==> src/rtl/hamming1511_serial_encoder.sv <==
// Hamming(15,11) encoder with a one-entry pending buffer and a gapless framed serializer.
// Optional macro HAMMING_ERR_INJECT_EN adds inj_en/inj_pos single-bit fault injection at acceptance.
module hamming1511_serial_encoder #(
    parameter bit MSB_FIRST = 1'b0
) (
    input  logic        clk,
    input  logic        rst_n,
    input  logic        in_valid,
    output logic        in_ready,
    input  logic [10:0] in_data,
    input  logic        ser_en,
    output logic        ser_out,
    output logic        ser_valid,
    output logic        ser_frame,
    output logic [14:0] cw_out,
    output logic        cw_valid,
    output logic [15:0] frame_cnt
`ifdef HAMMING_ERR_INJECT_EN
    ,
    input  logic        inj_en,
    input  logic [3:0]  inj_pos
`endif
);

    localparam int unsigned DATA_W   = 11;
    localparam int unsigned CW_W     = 15;
    localparam int unsigned CNT_W    = 4;
    localparam int unsigned FCNT_W   = 16;
    localparam int unsigned LAST_BIT = CW_W - 1;

    typedef enum logic {
        IDLE  = 1'b0,
        SHIFT = 1'b1
    } state_t;

    state_t              state_q, state_d;
    logic [CW_W-1:0]     shift_q, shift_d;
    logic [CNT_W-1:0]    cnt_q, cnt_d;
    logic [CW_W-1:0]     pend_q, pend_d;
    logic                pend_valid_q, pend_valid_d;
    logic                ser_out_q, ser_out_d;
    logic                ser_valid_q, ser_valid_d;
    logic                ser_frame_q, ser_frame_d;
    logic [CW_W-1:0]     cw_q, cw_d;
    logic                cw_valid_q, cw_valid_d;
    logic [FCNT_W-1:0]   frame_cnt_q, frame_cnt_d;
    logic                in_ready_q, in_ready_d;

    logic [CW_W-1:0]     cw_enc;
    logic [DATA_W-1:0]   d;
    logic                p1, p2, p3, p4;
    logic                accept;
    logic                load;
    logic [CW_W-1:0]     load_word;

    assign accept = in_valid && in_ready_q;

    // Combinational encode of the incoming word into the decoder's bit layout
    always_comb begin
        d  = in_data;
        p1 = d[0] ^ d[1] ^ d[3] ^ d[4] ^ d[6] ^ d[8] ^ d[10];
        p2 = d[0] ^ d[2] ^ d[3] ^ d[5] ^ d[6] ^ d[9] ^ d[10];
        p3 = d[1] ^ d[2] ^ d[3] ^ d[7] ^ d[8] ^ d[9] ^ d[10];
        p4 = d[4] ^ d[5] ^ d[6] ^ d[7] ^ d[8] ^ d[9] ^ d[10];
        cw_enc = {d[10:4], p4, d[3:1], p3, d[0], p2, p1};
`ifdef HAMMING_ERR_INJECT_EN
        if (inj_en && (inj_pos != 4'hF)) begin
            cw_enc = cw_enc ^ (CW_W'(1) << inj_pos);
        end
`endif
    end

    // Next-state and registered-output logic
    always_comb begin
        state_d      = state_q;
        shift_d      = shift_q;
        cnt_d        = cnt_q;
        pend_d       = pend_q;
        pend_valid_d = pend_valid_q;
        ser_out_d    = ser_out_q;
        ser_valid_d  = ser_valid_q;
        ser_frame_d  = ser_frame_q;
        cw_d         = cw_q;
        cw_valid_d   = 1'b0;
        frame_cnt_d  = frame_cnt_q;
        load         = 1'b0;
        load_word    = cw_enc;

        unique case (state_q)
            IDLE: begin
                if (accept) begin
                    load = 1'b1;
                end
            end
            SHIFT: begin
                if (ser_en && (cnt_q == CNT_W'(LAST_BIT))) begin
                    frame_cnt_d = frame_cnt_q + FCNT_W'(1);
                    if (pend_valid_q) begin
                        load         = 1'b1;
                        load_word    = pend_q;
                        pend_valid_d = 1'b0;
                    end else if (accept) begin
                        load = 1'b1;
                    end else begin
                        state_d     = IDLE;
                        ser_out_d   = 1'b0;
                        ser_valid_d = 1'b0;
                        ser_frame_d = 1'b0;
                    end
                end else begin
                    if (accept) begin
                        pend_d       = cw_enc;
                        pend_valid_d = 1'b1;
                    end
                    if (ser_en) begin
                        ser_out_d   = MSB_FIRST ? shift_q[CW_W-1] : shift_q[0];
                        shift_d     = MSB_FIRST ? (shift_q << 1) : (shift_q >> 1);
                        cnt_d       = cnt_q + CNT_W'(1);
                        ser_frame_d = 1'b0;
                    end
                end
            end
            default: state_d = IDLE;
        endcase

        // A load presents bit 0 immediately and keeps the rest in the shifter
        if (load) begin
            state_d     = SHIFT;
            cw_d        = load_word;
            ser_out_d   = MSB_FIRST ? load_word[CW_W-1] : load_word[0];
            shift_d     = MSB_FIRST ? (load_word << 1) : (load_word >> 1);
            cnt_d       = '0;
            ser_valid_d = 1'b1;
            ser_frame_d = 1'b1;
            cw_valid_d  = 1'b1;
        end

        in_ready_d = !pend_valid_d;
    end

    // State and output registers
    always_ff @(posedge clk or negedge rst_n) begin
        if (!rst_n) begin
            state_q      <= IDLE;
            shift_q      <= '0;
            cnt_q        <= '0;
            pend_q       <= '0;
            pend_valid_q <= 1'b0;
            ser_out_q    <= 1'b0;
            ser_valid_q  <= 1'b0;
            ser_frame_q  <= 1'b0;
            cw_q         <= '0;
            cw_valid_q   <= 1'b0;
            frame_cnt_q  <= '0;
            in_ready_q   <= 1'b1;
        end else begin
            state_q      <= state_d;
            shift_q      <= shift_d;
            cnt_q        <= cnt_d;
            pend_q       <= pend_d;
            pend_valid_q <= pend_valid_d;
            ser_out_q    <= ser_out_d;
            ser_valid_q  <= ser_valid_d;
            ser_frame_q  <= ser_frame_d;
            cw_q         <= cw_d;
            cw_valid_q   <= cw_valid_d;
            frame_cnt_q  <= frame_cnt_d;
            in_ready_q   <= in_ready_d;
        end
    end

    assign in_ready  = in_ready_q;
    assign ser_out   = ser_out_q;
    assign ser_valid = ser_valid_q;
    assign ser_frame = ser_frame_q;
    assign cw_out    = cw_q;
    assign cw_valid  = cw_valid_q;
    assign frame_cnt = frame_cnt_q;

endmodule

==> config.mk <==
export PLATFORM = asap7
export DESIGN_NAME = hamming1511_serial_encoder
export DESIGN_NICKNAME = d
export VERILOG_FILES = /design/src/rtl/hamming1511_serial_encoder.sv
export SDC_FILE = /design/constraint.sdc
export NUM_CORES = 1
export LEC_CHECK = 0
export BUFFER_PORTS_ARGS = -buffer_cell BUFx2_ASAP7_75t_R
export CORE_UTILIZATION = 50
export CORNER = TC
export DETAILED_ROUTE_END_ITERATION = 10
export PLACE_DENSITY = 0.78
export SETUP_SLACK_MARGIN = 10.0
export SLEW_MARGIN = 20
export SYNTH_ARGS = -nofsm -noshare
export SYNTH_HDL_FRONTEND = slang
export SYNTH_SLANG_ARGS = --single-unit
==> constraint.sdc <==
# times in ps, capacitances in fF
create_clock -name clk -period 870 [get_ports clk]
set_input_delay 43.5 -clock clk [delete_from_list [all_inputs] [get_ports clk]]
set_output_delay 43.5 -clock clk [all_outputs]
set_load 2 [all_outputs]
==> asap7_excerpts/config.mk <==
# Excerpt of asap7/config.mk
# A value set with ?= is a default, which the design's own settings replace.
export DONT_USE_CELLS          = *x1p*_ASAP7* *xp*_ASAP7*
export DONT_USE_CELLS          += SDF* ICG*
export MIN_ROUTING_LAYER       ?= M2
export MIN_CLK_ROUTING_LAYER   ?= M4
export MAX_ROUTING_LAYER       ?= M7
==> asap7_excerpts/tech.lef <==
# Excerpt of asap7/lef/asap7_tech_1x_201209.lef
LAYER M1
  TYPE ROUTING ;
  DIRECTION VERTICAL ;
  PITCH 0.036 ;
  WIDTH 0.018 ;
END M1
LAYER M2
  TYPE ROUTING ;
  DIRECTION HORIZONTAL ;
  WIDTH 0.018 ;
  PITCH 0.045 0.036 ;
END M2
LAYER M3
  TYPE ROUTING ;
  DIRECTION VERTICAL ;
  PITCH 0.036 ;
  WIDTH 0.018 ;
END M3
LAYER M4
  TYPE ROUTING ;
  DIRECTION HORIZONTAL ;
  PITCH 0.048 ;
  WIDTH 0.024 ;
END M4
LAYER M5
  TYPE ROUTING ;
  DIRECTION VERTICAL ;
  PITCH 0.048 ;
  WIDTH 0.024 ;
END M5
LAYER M6
  TYPE ROUTING ;
  DIRECTION HORIZONTAL ;
  PITCH 0.064 ;
  WIDTH 0.032 ;
END M6
LAYER M7
  TYPE ROUTING ;
  DIRECTION VERTICAL ;
  PITCH 0.064 ;
  WIDTH 0.032 ;
  TYPE ROUTING ;
  DIRECTION VERTICAL ;
END M7
# Excerpt of asap7/lef/asap7sc7p5t_28_R_1x_220121a.lef
SITE asap7sc7p5t
  CLASS CORE ;
  SIZE 0.054 BY 0.270 ;
END asap7sc7p5t
==> asap7_excerpts/setRC.tcl <==
# Excerpt of asap7/setRC.tcl
# Resistance in kohm and capacitance in fF, per um of wire. Final timing uses extracted values instead.
set_layer_rc -layer M2 -resistance 4.62311E-02 -capacitance 1.84542E-01
set_layer_rc -layer M3 -resistance 3.63251E-02 -capacitance 1.53955E-01
set_layer_rc -layer M4 -resistance 2.03083E-02 -capacitance 1.89434E-01
set_layer_rc -layer M5 -resistance 1.93005E-02 -capacitance 1.71593E-01
set_layer_rc -layer M6 -resistance 1.18619E-02 -capacitance 1.76146E-01
set_layer_rc -layer M7 -resistance 1.25311E-02 -capacitance 1.47030E-01
set_wire_rc -signal -resistance 3.23151E-02 -capacitance 1.73323E-01
set_wire_rc -clock -resistance 5.13971E-02 -capacitance 1.44549E-01
==> asap7_excerpts/cells.lib <==
/* Parts of the Liberty data used for synthesis and timing (excerpt, values as in the source).
   Cells: for some kinds of gate, the type with the most instances after synthesis (run 1). It also
   covers part of the worst setup path after layout (run 1). Some of that path's arcs have their
   delay table, with only the index points near the path's slews and loads. Of an arc's conditions,
   only those that set its delay on the path are kept. All files have the units and conditions of
   the first. Everything else is left out. */
/* asap7/lib/NLDM/asap7sc7p5t_AO_RVT_TT_nldm_211120.lib.gz */
library (asap7sc7p5t_AO_RVT_TT_nldm_211120) {
  delay_model : table_lookup;
  capacitive_load_unit (1,ff);
  leakage_power_unit : "1pW";
  time_unit : "1ps";
  voltage_unit : "1V";
  nom_temperature : 25;
  nom_voltage : 0.7;
  operating_conditions (PVT_0P7V_25C) {
    process : 1;
    temperature : 25;
    voltage : 0.7;
  }
  lu_table_template (delay_template_7x7_x1) {
    variable_1 : input_net_transition;
    variable_2 : total_output_net_capacitance;
  }
  cell (AO21x1_ASAP7_75t_R) {
    area : 0.08748;
    leakage_power () {
      value : 121.333;
    }
    pin (Y) {
      direction : output;
      function : "(A1 * A2) + (B)";
    }
    pin (A1) {
      direction : input;
      capacitance : 0.556025;
    }
    pin (A2) {
      direction : input;
      capacitance : 0.57002;
    }
    pin (B) {
      direction : input;
      capacitance : 0.570737;
    }
  }
  cell (AO221x2_ASAP7_75t_R) {
    area : 0.16038;
    pin (Y) {
      direction : output;
      function : "(A1 * A2) + (B1 * B2) + (C)";
      timing () {
        related_pin : "B1";
        timing_sense : positive_unate;
        timing_type : combinational;
        when : "(A1 * !A2 * B2 * !C)";
        cell_rise (delay_template_7x7_x1) {
          index_1 ("20, 40, 80");
          index_2 ("11.52, 23.04, 46.08");
          values ( \
            "56.3197, 79.5305, 125.229", \
            "62.5632, 85.9439, 131.525", \
            "72.6573, 95.9375, 141.649" \
          );
        }
      }
    }
    pin (A1) {
      direction : input;
      capacitance : 0.47135;
    }
    pin (A2) {
      direction : input;
      capacitance : 0.437134;
    }
    pin (B1) {
      direction : input;
      capacitance : 0.517559;
    }
    pin (B2) {
      direction : input;
      capacitance : 0.484716;
    }
    pin (C) {
      direction : input;
      capacitance : 0.481283;
    }
  }
  cell (AOI21x1_ASAP7_75t_R) {
    area : 0.11664;
    pin (Y) {
      direction : output;
      function : "(!A1 * !B) + (!A2 * !B)";
      timing () {
        related_pin : "B";
        timing_sense : negative_unate;
        timing_type : combinational;
        when : "(A1 * !A2)";
        cell_rise (delay_template_7x7_x1) {
          index_1 ("20, 40");
          index_2 ("0.72, 1.44");
          values ( \
            "14.8806, 17.9231", \
            "19.17, 23.2923" \
          );
        }
      }
    }
    pin (A1) {
      direction : input;
      capacitance : 1.11252;
    }
    pin (A2) {
      direction : input;
      capacitance : 0.963289;
    }
    pin (B) {
      direction : input;
      capacitance : 1.13437;
    }
  }
}
/* asap7/lib/NLDM/asap7sc7p5t_INVBUF_RVT_TT_nldm_220122.lib.gz */
library (asap7sc7p5t_INVBUF_RVT_TT_nldm_211120) {
  lu_table_template (delay_template_7x7_x1) {
    variable_1 : input_net_transition;
    variable_2 : total_output_net_capacitance;
  }
  cell (INVx1_ASAP7_75t_R) {
    area : 0.04374;
    leakage_power () {
      value : 51.1588;
    }
    pin (Y) {
      direction : output;
      function : "!A";
    }
    pin (A) {
      direction : input;
      capacitance : 0.619928;
    }
  }
  cell (INVx2_ASAP7_75t_R) {
    area : 0.05832;
    pin (Y) {
      direction : output;
      function : "!A";
      timing () {
        related_pin : "A";
        timing_sense : negative_unate;
        timing_type : combinational;
        cell_fall (delay_template_7x7_x1) {
          index_1 ("80, 160, 320");
          index_2 ("2.88, 5.76, 11.52, 23.04");
          values ( \
            "22.9061, 32.6405, 46.77, 67.9027", \
            "30.1373, 43.4081, 62.7872, 91.71", \
            "38.9331, 57.5861, 84.5454, 124.127" \
          );
        }
      }
    }
    pin (A) {
      direction : input;
      capacitance : 1.19281;
    }
  }
}
/* asap7/lib/NLDM/asap7sc7p5t_OA_RVT_TT_nldm_211120.lib.gz */
library (asap7sc7p5t_OA_RVT_TT_nldm_211120) {
  lu_table_template (delay_template_7x7_x1) {
    variable_1 : input_net_transition;
    variable_2 : total_output_net_capacitance;
  }
  cell (OA211x2_ASAP7_75t_R) {
    area : 0.11664;
    pin (Y) {
      direction : output;
      function : "(A1 * B * C) + (A2 * B * C)";
      timing () {
        related_pin : "C";
        timing_sense : positive_unate;
        timing_type : combinational;
        when : "(A1 * A2 * B)";
        cell_fall (delay_template_7x7_x1) {
          index_1 ("40, 80, 160");
          index_2 ("2.88, 5.76");
          values ( \
            "53.8421, 60.2916", \
            "68.2256, 74.6866", \
            "91.0953, 98.195" \
          );
        }
      }
    }
    pin (A1) {
      direction : input;
      capacitance : 0.488092;
    }
    pin (A2) {
      direction : input;
      capacitance : 0.516908;
    }
    pin (B) {
      direction : input;
      capacitance : 0.393812;
    }
    pin (C) {
      direction : input;
      capacitance : 0.404454;
    }
  }
}
/* asap7/lib/NLDM/asap7sc7p5t_SEQ_RVT_TT_nldm_220123.lib */
library (asap7sc7p5t_SEQ_RVT_TT_nldm_220123) {
  lu_table_template (delay_template_7x7) {
    variable_1 : input_net_transition;
    variable_2 : total_output_net_capacitance;
  }
  cell (DFFASRHQNx1_ASAP7_75t_R) {
    area : 0.37908;
    leakage_power () {
      value : 288.555;
    }
    pin (QN) {
      direction : output;
      function : "IQN";
      timing () {
        related_pin : "CLK";
        timing_sense : non_unate;
        timing_type : rising_edge;
        cell_rise (delay_template_7x7) {
          index_1 ("20, 40");
          index_2 ("5.76, 11.52, 23.04");
          values ( \
            "84.197, 108.496, 154.343", \
            "89.7751, 114.05, 160.054" \
          );
        }
      }
    }
    pin (CLK) {
      direction : input;
      capacitance : 0.462899;
    }
    pin (D) {
      direction : input;
      capacitance : 0.561679;
    }
    pin (RESETN) {
      direction : input;
      capacitance : 0.73979;
    }
    pin (SETN) {
      direction : input;
      capacitance : 1.07945;
    }
    ff (IQN,IQNN) {
      clear : "!SETN";
      clocked_on : "CLK";
      next_state : "!D";
      preset : "!RESETN";
    }
  }
}
/* asap7/lib/NLDM/asap7sc7p5t_SIMPLE_RVT_TT_nldm_211120.lib.gz */
library (asap7sc7p5t_SIMPLE_RVT_TT_nldm_211120) {
  lu_table_template (delay_template_7x7_x1) {
    variable_1 : input_net_transition;
    variable_2 : total_output_net_capacitance;
  }
  cell (NOR2x1_ASAP7_75t_R) {
    area : 0.08748;
    leakage_power () {
      value : 82.0628;
    }
    pin (Y) {
      direction : output;
      function : "(!A * !B)";
      timing () {
        related_pin : "A";
        timing_sense : negative_unate;
        timing_type : combinational;
        cell_fall (delay_template_7x7_x1) {
          index_1 ("40, 80, 160");
          index_2 ("1.44, 2.88, 5.76");
          values ( \
            "21.9899, 28.065, 37.7846", \
            "29.4085, 37.7984, 50.833", \
            "39.8485, 51.2644, 69.1063" \
          );
        }
      }
    }
    pin (A) {
      direction : input;
      capacitance : 1.00136;
    }
    pin (B) {
      direction : input;
      capacitance : 1.01718;
    }
  }
  cell (XNOR2x2_ASAP7_75t_R) {
    area : 0.16038;
    leakage_power () {
      value : 236.537;
    }
    pin (Y) {
      direction : output;
      function : "(A * B) + (!A * !B)";
    }
    pin (A) {
      direction : input;
      capacitance : 0.972655;
    }
    pin (B) {
      direction : input;
      capacitance : 0.940348;
    }
  }
}
---- Use of the excerpt's cells after synthesis (run 1) ----
instances and area
  cell                           count  total area (um^2)
  DFFASRHQNx1                    71     26.915
  INVx1                          43     1.881
  AO21x1                         31     2.712
  AOI21x1                        30     3.499
  XNOR2x2                        28     4.491
  NOR2x1                         19     1.662
  OA211x2                        14     1.633
  INVx2                          2      0.117
  types not in the excerpt (17)  105    10.162
  all cells                      343    53.071

---- Slew, load and delay along the final worst setup path (run 1) ----
Loads are pin plus wire capacitance. Wire resistance can move a delay away from a plain table lookup.
launch
  path kind ............................... register to register
  launch clock arrival .................... 63.8 ps
arcs
  cell         timing arc  edge in and out  wire delay to the input (ps)  input slew (ps)  output load (fF)  cell delay (ps)  arrival at the output (ps)
  DFFASRHQNx1  CLK->QN     rise->rise       0.0                           33.6             6.04              89.0             152.8
  NOR2x1       A->Y        rise->fall       0.5                           67.0             3.53              37.3             190.6
  INVx2        A->Y        fall->rise       0.2                           41.3             14.66             45.2             235.9
  AO221x2      B1->Y       rise->rise       0.6                           72.9             39.18             120.8            357.3
  INVx2        A->Y        rise->fall       4.5                           192.1            9.26              58.6             420.4
  OA211x2      C->Y        fall->fall       0.6                           76.1             2.99              66.9             487.9
  AOI21x1      B->Y        fall->rise       0.5                           21.9             0.82              15.7             504.1
at the end point
  data arrival time ....................... 504.2 ps
  data required time ...................... 912.3 ps
  path slack .............................. 408.1 ps

==> impl_metrics.env, run 1 <==
export IMPL_ir_drop_uv=2220
export IMPL_yosysUniqueCellTypes=25
export IMPL_fin_crit_sh_pct=53.1
export IMPL_postRouteAntennaNets=0
export IMPL_grt_busiest_layer="M2"
export IMPL_vias=3513
export IMPL_finalSetupViolCount=0
export IMPL_finalNonFillerCells=550
export IMPL_netlist_area_um2=53.1
export IMPL_cts_sinks=71
export IMPL_clkTransAtPathRegs_ps=34
export IMPL_synthToLayoutAreaGrowth_pct=19.5
export IMPL_min_from="in_valid"
export IMPL_drt_initial_drc_count=136
export IMPL_cts_made_buffers=9
export IMPL_worst_pin_slew_ps=234
export IMPL_skew_ps=7.07
export IMPL_drcViolationCount=0
export IMPL_hold_class="in -> reg"
export IMPL_grtUsageTotal_pct=7.96
export IMPL_grt_pass1_wl_um=1550
export IMPL_synth_warning_count=1
export IMPL_reg2regPathDepth=6
export IMPL_p_leak_nw=40.3
export IMPL_holdPathEnd="state_q"
export IMPL_io_buffers=50
export IMPL_synth_area_per_cell_um2=0.155
export IMPL_start_util_pct=51.8
export IMPL_dr_pass1_iters=4
export IMPL_cts_root_buf="BUFx2"
export IMPL_chipHeight_um=12.3
export IMPL_drive_above_1_share_pct=30.3
export IMPL_avgRoutedWirePerCell_um=1.72
export IMPL_use_m4_pct=2.29
export IMPL_finalHoldViolCount=0
export IMPL_use_m3_pct=15.2
export IMPL_start_kind="flop"
export IMPL_num_io_pins=51
export IMPL_ys_seq_elements=71
export IMPL_r2r_end="shift_q[5]"
export IMPL_netlist_instances=343
export IMPL_dieWidth_um=12.3
export IMPL_layout_setup_ws_ps=408
export IMPL_gr_total_overflow=0
export IMPL_grt_util_m2_pct=18.8
export IMPL_clock_path_buffers=2
export IMPL_finalPower_mw=0.412
export IMPL_relSlewSlack_pct=26.7
export IMPL_rrSetupSlack_ps=408
export IMPL_wl_um=945
export IMPL_fmax_ghz=2.17
export IMPL_hold_depth=3
export IMPL_gp_congestion=0.542
export IMPL_hpwl_um=693
export IMPL_insertion_delay_ps=66
export IMPL_grt_pass1_vias=3246
export IMPL_cts_repair_resized=0
export IMPL_status="finished clean"
export IMPL_rsz0062_at_grt="no"
export IMPL_power_density_mw_per_mm2=6500
export IMPL_fillers=526
export IMPL_vias_per_cell=6.39
export IMPL_nets=486
export IMPL_htree_levels=3
export IMPL_finalMaxSlewViolations=0
export IMPL_endpoint_kind="flop"
export IMPL_ys_seq_area_share_pct=50.7
export IMPL_period_needed_ps=462
export IMPL_critPathKind="reg -> reg"
export IMPL_diodes=0
export IMPL_grt_max_degree=72
export IMPL_r2r_start="state_q"
export IMPL_place_ws_ps=417
export IMPL_cts_setup_buffers=0
export IMPL_placed_cells=523
export IMPL_tns_ps=0
export IMPL_cts_tree="built"
export IMPL_drv_cap=0
export IMPL_arrival_ps=504
export IMPL_core_um2=102
export IMPL_worstPathRequired_ps=912
export IMPL_rows=37
export IMPL_path_max_fanout=35
export IMPL_dieArea_um2=151
-- state kept, by name, summed over array words and instances (netlist names) --
| name | cells |
|---|---|
| cnt_q | 4 |
| cw_out | 15 |
| cw_valid | 1 |
| frame_cnt | 16 |
| in_ready | 1 |
| pend_q | 15 |
| pend_valid_q | 1 |
| ser_frame | 1 |
| ser_out | 1 |
| ser_valid | 1 |
| shift_q | 14 |
| state_q | 1 |
-- through the flow --
| step | hold WS, ps | cell area (um^2) | util (%) |
|---|---|---|---|
| 2_1_floorplan | 16.8 | 56.1 | - |
| 3_3_place_gp | 56.0 | 60.9 | 59.4 |
| 3_5_place_dp | 56.0 | 60.9 | 59.4 |
| 4_1_cts | 0.565 | 63.0 | 61.4 |
| 5_1_grt | 4.02 | 63.4 | 61.8 |
| 6_report | 8.44 | 63.4 | 61.8 |
-- cell families after synthesis --
family          share of synthesized area [%]
compound gates                           20.2
simple gates                             13.3
flops                                    50.7
buf+inv                                  6.02
xor+xnor                                 9.70
other cells                            0.0824
-- power breakdown --
part | switching [mW] | leakage, nW | total (mW) | internal (mW)
Clock | 0.0334 | 1.99 | 0.0646 | 0.0312
Sequential | 0.0318 | 12.9 | 0.181 | 0.149
Combinational | 0.0868 | 25.4 | 0.166 | 0.0795
-- cell type report --
cell class                      count  area, um^2  area share [%]
Clock buffer                       15        1.59            2.51
Clock inverter                      1      0.0729           0.115
Inverter                           45        2.00            3.15
Multi-Input combinational cell    210        22.9            36.2
Sequential cell                    71        26.9            42.5
Tap cell                           74        2.16            3.40
Tie cell                           71        3.11            4.90
Timing Repair Buffer               63        4.62            7.29
-- routing by layer --
metal / vias up / routed length, um
M7: - / 0
M1: 1325 / -
M3: 208 / 464
M5: 0 / 37
M6: 0 / 0
M4: 41 / 98
M2: 1939 / 345
-- cells in the mapped netlist --
master	n	share of area, %
DFFASRHQNx1	71	51
INVx1	43	3.5
AO21x1	31	5.1
AOI21x1	30	6.6
XNOR2x2	28	8.5
NOR2x1	19	3.1
AND3x1	17	2.8
OAI21x1	16	3.5
OR3x1	16	2.6
BUFx2	14	1.9
OA211x2	14	3.1
AND2x2	9	1.5
NAND2x1	6	0.99
OA21x2	4	0.77
OR2x2	4	0.66
OR4x1	4	0.77
OR5x1	3	0.66
XOR2x2	3	0.91
AO221x1	2	0.55
AOI22x1	2	0.55
BUFx3	2	0.33
INVx2	2	0.22
AND4x1	1	0.19
TIEHIx1	1	0.082
XNOR2x1	1	0.33
-- layout by cell type (no fill, tap or decap), types with 6 or more instances in the layout --
master       count
OAI21x1         16
INVx1           43
AO21x1          31
NAND2x1          6
DFFASRHQNx1     71
AND2x2           9
BUFx2           72
NOR2x1          19
OR3x1           16
AND3x1          17
XNOR2x2         28
TIEHIx1         71
OA211x2         14
AOI21x1         30
-- critical path, stage by stage, from the launching register on --
cell and delay (ps):
DFFASRHQNx1 89, NOR2x1 37, INVx2 45, AO221x2 121
INVx2 59, OA211x2 67, AOI21x1 16
-- worst max path at each step --
stage,from,end,slack (ps),cells after the start
6_report,state_q,shift_q[5],408,6
5_1_grt,state_q,cw_out[10],390,6
4_1_cts,state_q,shift_q[5],409,6
3_5_place_dp,state_q,shift_q[7],417,6
3_3_place_gp,state_q,shift_q[7],424,6
2_1_floorplan,cnt_q[2],frame_cnt[15],557,5
-- timing repair --
item                                    4_1_cts  5_1_grt
endpoints found under the setup margin        0        0
hold buffers                                  5        6
hold endpoints to repair                      5        6
Note: power is estimated with default switching activity, not from simulation.
==> inputs of run 2 (changes only) <==
PLACE_DENSITY = 0.81   (was 0.78)
clock period = 385 ps   (was 870 ps; I/O delays follow)
==> run 2 against run 1 <==
  * First-iteration DRC count grew 5.1%
  * Critical path depth shrank 1
  * Register-to-register slack worse by 350 ps
  * Combinational power up 130%
  * Power up 130%
  * Maximum frequency rose by 40%
  * Routed wire length rose by 1.2%
  * Clock-buffer cell count fell by 3
  * Critical path type unchanged
  * Largest power group unchanged
==> impl_metrics.env, run 2 (synthesized netlist as in run 1, its figures left out) <==
export IMPL_io_buffers=50
export IMPL_final_cell_mix="BUFx2 (87), DFFASRHQNx1 (71), TIEHIx1 (71), INVx1 (43), AO21x1 (31)"
export IMPL_layout_commonest_cell="BUFx2"
export IMPL_finalPower_mw=0.928
export IMPL_relSlewSlack_pct=63.2
export IMPL_finalMaxSlewViolations=0
export IMPL_grtUsageTotal_pct=7.95
export IMPL_fin_util_pct=63.4
export IMPL_crit_path_max_incr_delay_ps=81
export IMPL_dieWidth_um=12.3
export IMPL_rsz0062_at_grt="no"
export IMPL_drv_cap=0
export IMPL_cts_tree="built"
export IMPL_cts_made_buffers=9
export IMPL_clkTransAtPathRegs_ps=38
export IMPL_ir_drop_uv=4980
export IMPL_start_kind="flop"
export IMPL_cp_slowest_cell="OR4x1"
export IMPL_path_max_fanout=15
export IMPL_gr_total_overflow=0
export IMPL_htree_levels=3
export IMPL_insertion_delay_ps=65
export IMPL_core_um2=102
export IMPL_endpoint_kind="flop"
export IMPL_path_delay_family="simple AND/OR/NAND/NOR gates"
export IMPL_wl_m4_um=99
export IMPL_fillers=542
export IMPL_drt_initial_drc_count=143
export IMPL_gp_congestion=0.544
export IMPL_num_io_pins=51
export IMPL_diodes=0
export IMPL_chipHeight_um=12.3
export IMPL_p_leak_nw=42.4
export IMPL_drive_above_1_share_pct=33.2
export IMPL_wl_m3_um=474
export IMPL_rows=37
export IMPL_worstPathCellList="OR2x2 > OR4x1 > NAND2x1 > AO21x1 > AOI21x1"
export IMPL_drcViolationCount=0
export IMPL_hold_depth=4
export IMPL_wl_m2_um=352
export IMPL_finalHoldViolCount=0
export IMPL_status="finished clean"
export IMPL_dieArea_um2=151
export IMPL_fin_crit_sh_pct=85.5
export IMPL_critPathKind="reg -> reg"
export IMPL_cts_sinks=71
export IMPL_reg2regPathDepth=5
export IMPL_hpwl_um=684
export IMPL_rrSetupSlack_ps=56
export IMPL_fmax_ghz=3.04
export IMPL_skew_ps=6.59
export IMPL_postRouteAntennaNets=0
export IMPL_largest_reg_flops=16
export IMPL_grt_pass1_vias=3348
export IMPL_power_density_mw_per_mm2=14300
export IMPL_vias=3655
export IMPL_worst_path_buf_inv=0
export IMPL_finalNonFillerCells=571
export IMPL_start_util_pct=51.8
export IMPL_avgRoutedWirePerCell_um=1.67
export IMPL_finalSetupViolCount=0
export IMPL_clock_path_buffers=2
export IMPL_dr_pass1_iters=3
export IMPL_nets=507
export IMPL_wl_um=956
export IMPL_worst_pin_slew_ps=118
export IMPL_cts_setup_buffers=0
export IMPL_synthToLayoutAreaGrowth_pct=22.5
export IMPL_hold_class="in -> reg"
export IMPL_worstPathRequired_ps=442
export IMPL_period_needed_ps=329
export IMPL_cts_root_buf="BUFx2"
export IMPL_grt_max_degree=50
export IMPL_grt_pass1_wl_um=1570
export IMPL_cp_depth=5
export IMPL_placed_cells=527
export IMPL_tns_ps=0
export IMPL_vias_per_cell=6.40
export IMPL_arrival_ps=386
run 2: layout make-up:
type | count | area, um^2 | area share (%)
Inverter | 45 | 2.00 | 3.07
Timing Repair Buffer | 84 | 6.39 | 9.82
Clock inverter | 4 | 0.321 | 0.493
Tie cell | 71 | 3.11 | 4.78
Clock buffer | 12 | 1.21 | 1.86
Multi-Input combinational cell | 210 | 22.9 | 35.3
Tap cell | 74 | 2.16 | 3.32
Sequential cell | 71 | 26.9 | 41.4
run 2: final timing paths:
kind                       startpoint       endpoint
min in group asynchronous       rst_n  frame_cnt[15]
hold reg to reg             pend_q[3]      pend_q[3]
hold / removal             in_data[4]      pend_q[8]
setup / recovery             cnt_q[2]    shift_q[12]
max in group asynchronous       rst_n       in_ready
setup reg to reg             cnt_q[2]    shift_q[12]
run 2: layer usage:
metal	GRT usage [%]	up-vias	part of all wire [%]
M5	2.69	0	3.2
M4	2.18	37	10
M2	18.6	2020	37
M6	0	0	0
M7	0	-	0
M1	-	1366	-
M3	15.7	232	50
run 2: worst register-to-register path: stages, from the launching register on:
cell and delay, ps:
DFFASRHQNx1 80, OR2x2 36, OR4x1 81, NAND2x1 79
AO21x1 36, AOI21x1 10
run 2: where the power goes:
| part | internal (mW) | switching [mW] |
|---|---|---|
| registers | 0.337 | 0.0707 |
| clock network | 0.0561 | 0.0788 |
| logic | 0.187 | 0.199 |
| total | 0.580 | 0.348 |
run 2: what timing repair did:
item | CTS | global route
resized for setup | 0 | 0
endpoints found under the hold margin | 53 | 7
hold buffers | 27 | 1
run 2: stage by stage:
stage | cell area [um^2] | setup WS, ps | hold slack, ps
CTS | 65.0 | 59.1 | 0.109
finish | 65.0 | 55.7 | 7.98
floorplan | 56.1 | 72.2 | -7.42
global placement | 61.5 | 67.9 | 37.7
detailed placement | 61.5 | 63.2 | 38.5
global route | 65.0 | 48.0 | 2.59
==> inputs of run 3 (changes only) <==
ABC_AREA = 1   (was unset)
PLACE_DENSITY = 0.8   (was 0.81)
==> run 3 against run 2 <==
  * The run now ends with hold timing unresolved
  * Final area rose by 12%
  * Cell count rose by 11%
  * Global-route usage rose by 0.53 points
  * Combinational power rose by 32%
  * Synthesized area rose by 16%
  * Clock skew fell by 2.6 ps
  * Hold slack got worse by 15 ps
  * Setup slack improved by 8.9 ps
  * Non-clock buffer count fell by 7
  * Critical path depth rose by 1
  * Sequential share of layout area fell by 4.6 points
==> impl_metrics.env, run 3 <==
export IMPL_synth_most_common_cell="DFFASRHQNx1"
export IMPL_hold_class="in -> async"
export IMPL_relSlewSlack_pct=43.2
export IMPL_finalHoldViolCount=4
export IMPL_rows=40
export IMPL_arrival_ps=365
export IMPL_ys_flop_type="DFFASRHQNx1"
export IMPL_grt_pass1_vias=3887
export IMPL_status="finished, violations left"
export IMPL_ys_seq_area_share_pct=43.8
export IMPL_synth_top_area_share_pct=43.8
export IMPL_start_kind="flop"
export IMPL_finalSetupViolCount=0
export IMPL_placed_cells=597
export IMPL_worst_path_buf_inv=1
export IMPL_dr_pass1_iters=3
export IMPL_clkTransAtPathRegs_ps=23
export IMPL_worstPathRequired_ps=429
export IMPL_gr_total_overflow=0
export IMPL_nets=563
export IMPL_sw_frac_of_total_pct=40.9
export IMPL_synthToLayoutAreaGrowth_pct=19.1
export IMPL_clock_path_buffers=2
export IMPL_cts_made_buffers=9
export IMPL_netlist_instances=404
export IMPL_synth_commonest_cells="DFFASRHQNx1 (71), AOI21x1 (51), NOR2x1 (45)"
export IMPL_core_um2=119
export IMPL_crit_path_max_incr_delay_ps=84
export IMPL_worst_pin_slew_ps=182
export IMPL_cts_tree="built"
export IMPL_path_delay_family="simple AND/OR/NAND/NOR gates"
export IMPL_dieWidth_um=13.1
export IMPL_finalMaxSlewViolations=0
export IMPL_critPathKind="reg -> reg"
export IMPL_power_density_mw_per_mm2=15000
export IMPL_start_util_pct=51.6
export IMPL_tns_ps=0
export IMPL_synthTopCellsByArea="DFFASRHQNx1 (44%), AOI21x1 (9.7%), XOR2x2 (7.6%)"
export IMPL_io_buffers=50
export IMPL_drive_above_1_share_pct=31.8
export IMPL_yosysUniqueCellTypes=32
export IMPL_comb_power_share_pct=46.3
export IMPL_worstPathCellList="NOR3x1 > NAND2x1 > AND2x4 > INVx1 > OR3x1 > OAI21x1"
export IMPL_chipHeight_um=13.1
export IMPL_cts_root_buf="BUFx4"
export IMPL_grtUsageTotal_pct=8.48
export IMPL_path_max_fanout=26
export IMPL_gp_congestion=0.567
export IMPL_p_int_mw=0.649
export IMPL_synth_warning_count=1
export IMPL_cp_slowest_cell="DFFASRHQNx1"
export IMPL_endpoint_kind="flop"
export IMPL_ir_drop_uv=6640
export IMPL_finalNonFillerCells=633
export IMPL_period_needed_ps=320
export IMPL_drt_initial_drc_count=65
export IMPL_drcViolationCount=0
export IMPL_vias=4034
export IMPL_insertion_delay_ps=63
export IMPL_fin_hold_ws_ps=-6.68
export IMPL_cts_sinks=71
export IMPL_fin_util_pct=61.5
export IMPL_dieArea_um2=171
export IMPL_p_sw_mw=0.450
export IMPL_rsz0062_at_grt="no"
export IMPL_drv_cap=0
export IMPL_synth_area_per_cell_um2=0.152
export IMPL_num_io_pins=51
export IMPL_ys_seq_elements=71
export IMPL_p_leak_nw=49.0
export IMPL_violations="hold timing"
export IMPL_post_dp_cell_area_um2=69.7
export IMPL_fin_crit_sh_pct=83.2
export IMPL_grt_max_degree=39
export IMPL_skew_ps=3.98
export IMPL_postRouteAntennaNets=0
export IMPL_yosys_area_top_type="DFFASRHQNx1"
export IMPL_hpwl_um=813
export IMPL_vias_per_cell=6.37
export IMPL_fmax_ghz=3.12
export IMPL_netlist_area_um2=61.4
export IMPL_avgRoutedWirePerCell_um=1.75
export IMPL_largest_reg_flops=16
export IMPL_final_cell_mix="DFFASRHQNx1 (71), TIEHIx1 (71), BUFx2 (70), AOI21x1 (51), NOR2x1 (45)"
export IMPL_diodes=0
export IMPL_htree_levels=3
export IMPL_postLayoutCellArea_um2=73.1
export IMPL_p_clk_share_pct=14.9
export IMPL_async_flop_share_pct=100
export IMPL_grt_pass1_wl_um=1830
export IMPL_wl_um=1110
export IMPL_pwr_share_seq_pct=38.8
==> run 3: changes by cell type after synthesis, sizes merged, moves of 6 or more <==
cell / change
AO21: -11
AOI21: +21
NAND2: +31
INV: +6
NOR2: +27
OR3: -10
OA211: -14
AO22: +10
XNOR2: -26
OAI21: +6
XOR2: +26
==> run 3: worst reg2reg max path, stage by stage (launching register included) <==
cell and delay, ps:
DFFASRHQNx1 84, NOR3x1 42, NAND2x1 35, AND2x4 48, INVx1 43, OR3x1 39
OAI21x1 10
==> run 3: layout make-up <==
class	count	area, um^2
Fill cell	646	45.8
Multi-Input combinational cell	267	30.7
Sequential cell	71	26.9
Timing Repair Buffer	77	5.77
Tie cell	71	3.11
Inverter	51	2.38
Tap cell	80	2.33
Clock buffer	13	1.68
Clock inverter	3	0.262
==> run 3: per-stage QoR <==
step,setup WS [ps],power [mW]
2_1_floorplan,99.3,0.845
3_3_place_gp,69.6,0.929
3_5_place_dp,67.0,0.939
4_1_cts,69.0,1.10
5_1_grt,53.2,1.14
6_report,64.6,1.10
==> run 3: path summary, 6_finish.rpt <==
| path | depth (start not counted) | endpoint | start | slack [ps] |
|---|---|---|---|---|
| max | 6 | pend_q[0] | cnt_q[2] | 65 |
| min | 2 | frame_cnt[9] | rst_n | -7 |
| max reg2reg | 6 | pend_q[0] | cnt_q[2] | 65 |
| min reg2reg | 1 | ser_valid | ser_valid | 56 |
| max in group asynchronous | 3 | cw_out[13] | rst_n | 291 |
| min in group clk | 3 | pend_q[9] | in_data[5] | 2 |
==> run 3: timing repair <==
| item | 4_1_cts | 5_1_grt |
|---|---|---|
| hold buffers | 20 | 0 |
| resized for setup | 0 | 0 |
| setup buffers | 0 | 0 |
| endpoints found under the hold margin | 47 | 0 |
| endpoints found under the setup margin | 0 | 0 |
==> run 3: cell families after synthesis <==
kind of cell    share of synthesized area (%)
simple gates                             21.7
flops                                    43.8
compound gates                           20.0
buf+inv                                  6.13
other cells                            0.0712
xor+xnor                                 8.36
==> run 3: power groups by stage <==
stage                     registers, mW  clock network [mW]  logic (mW)
after floorplan                   0.425                   0       0.421
after global placement            0.432                   0       0.497
after detailed placement          0.434                   0       0.505
after CTS                         0.427               0.165       0.510
after global routing              0.433               0.172       0.535
final                             0.427               0.164       0.508
==> run 3: routing by layer <==
metal / GRT usage [%] / vias to the layer above / part of all wire (%) / wire [um]
M6: 0 / 0 / 0 / 0
M1: - / 1517 / - / -
M4: 2.44 / 49 / 8.7 / 96
M3: 17.7 / 206 / 53 / 587
M5: 2.69 / 0 / 3.1 / 34
M2: 18.7 / 2262 / 35 / 387
M7: 0 / - / 0 / 0
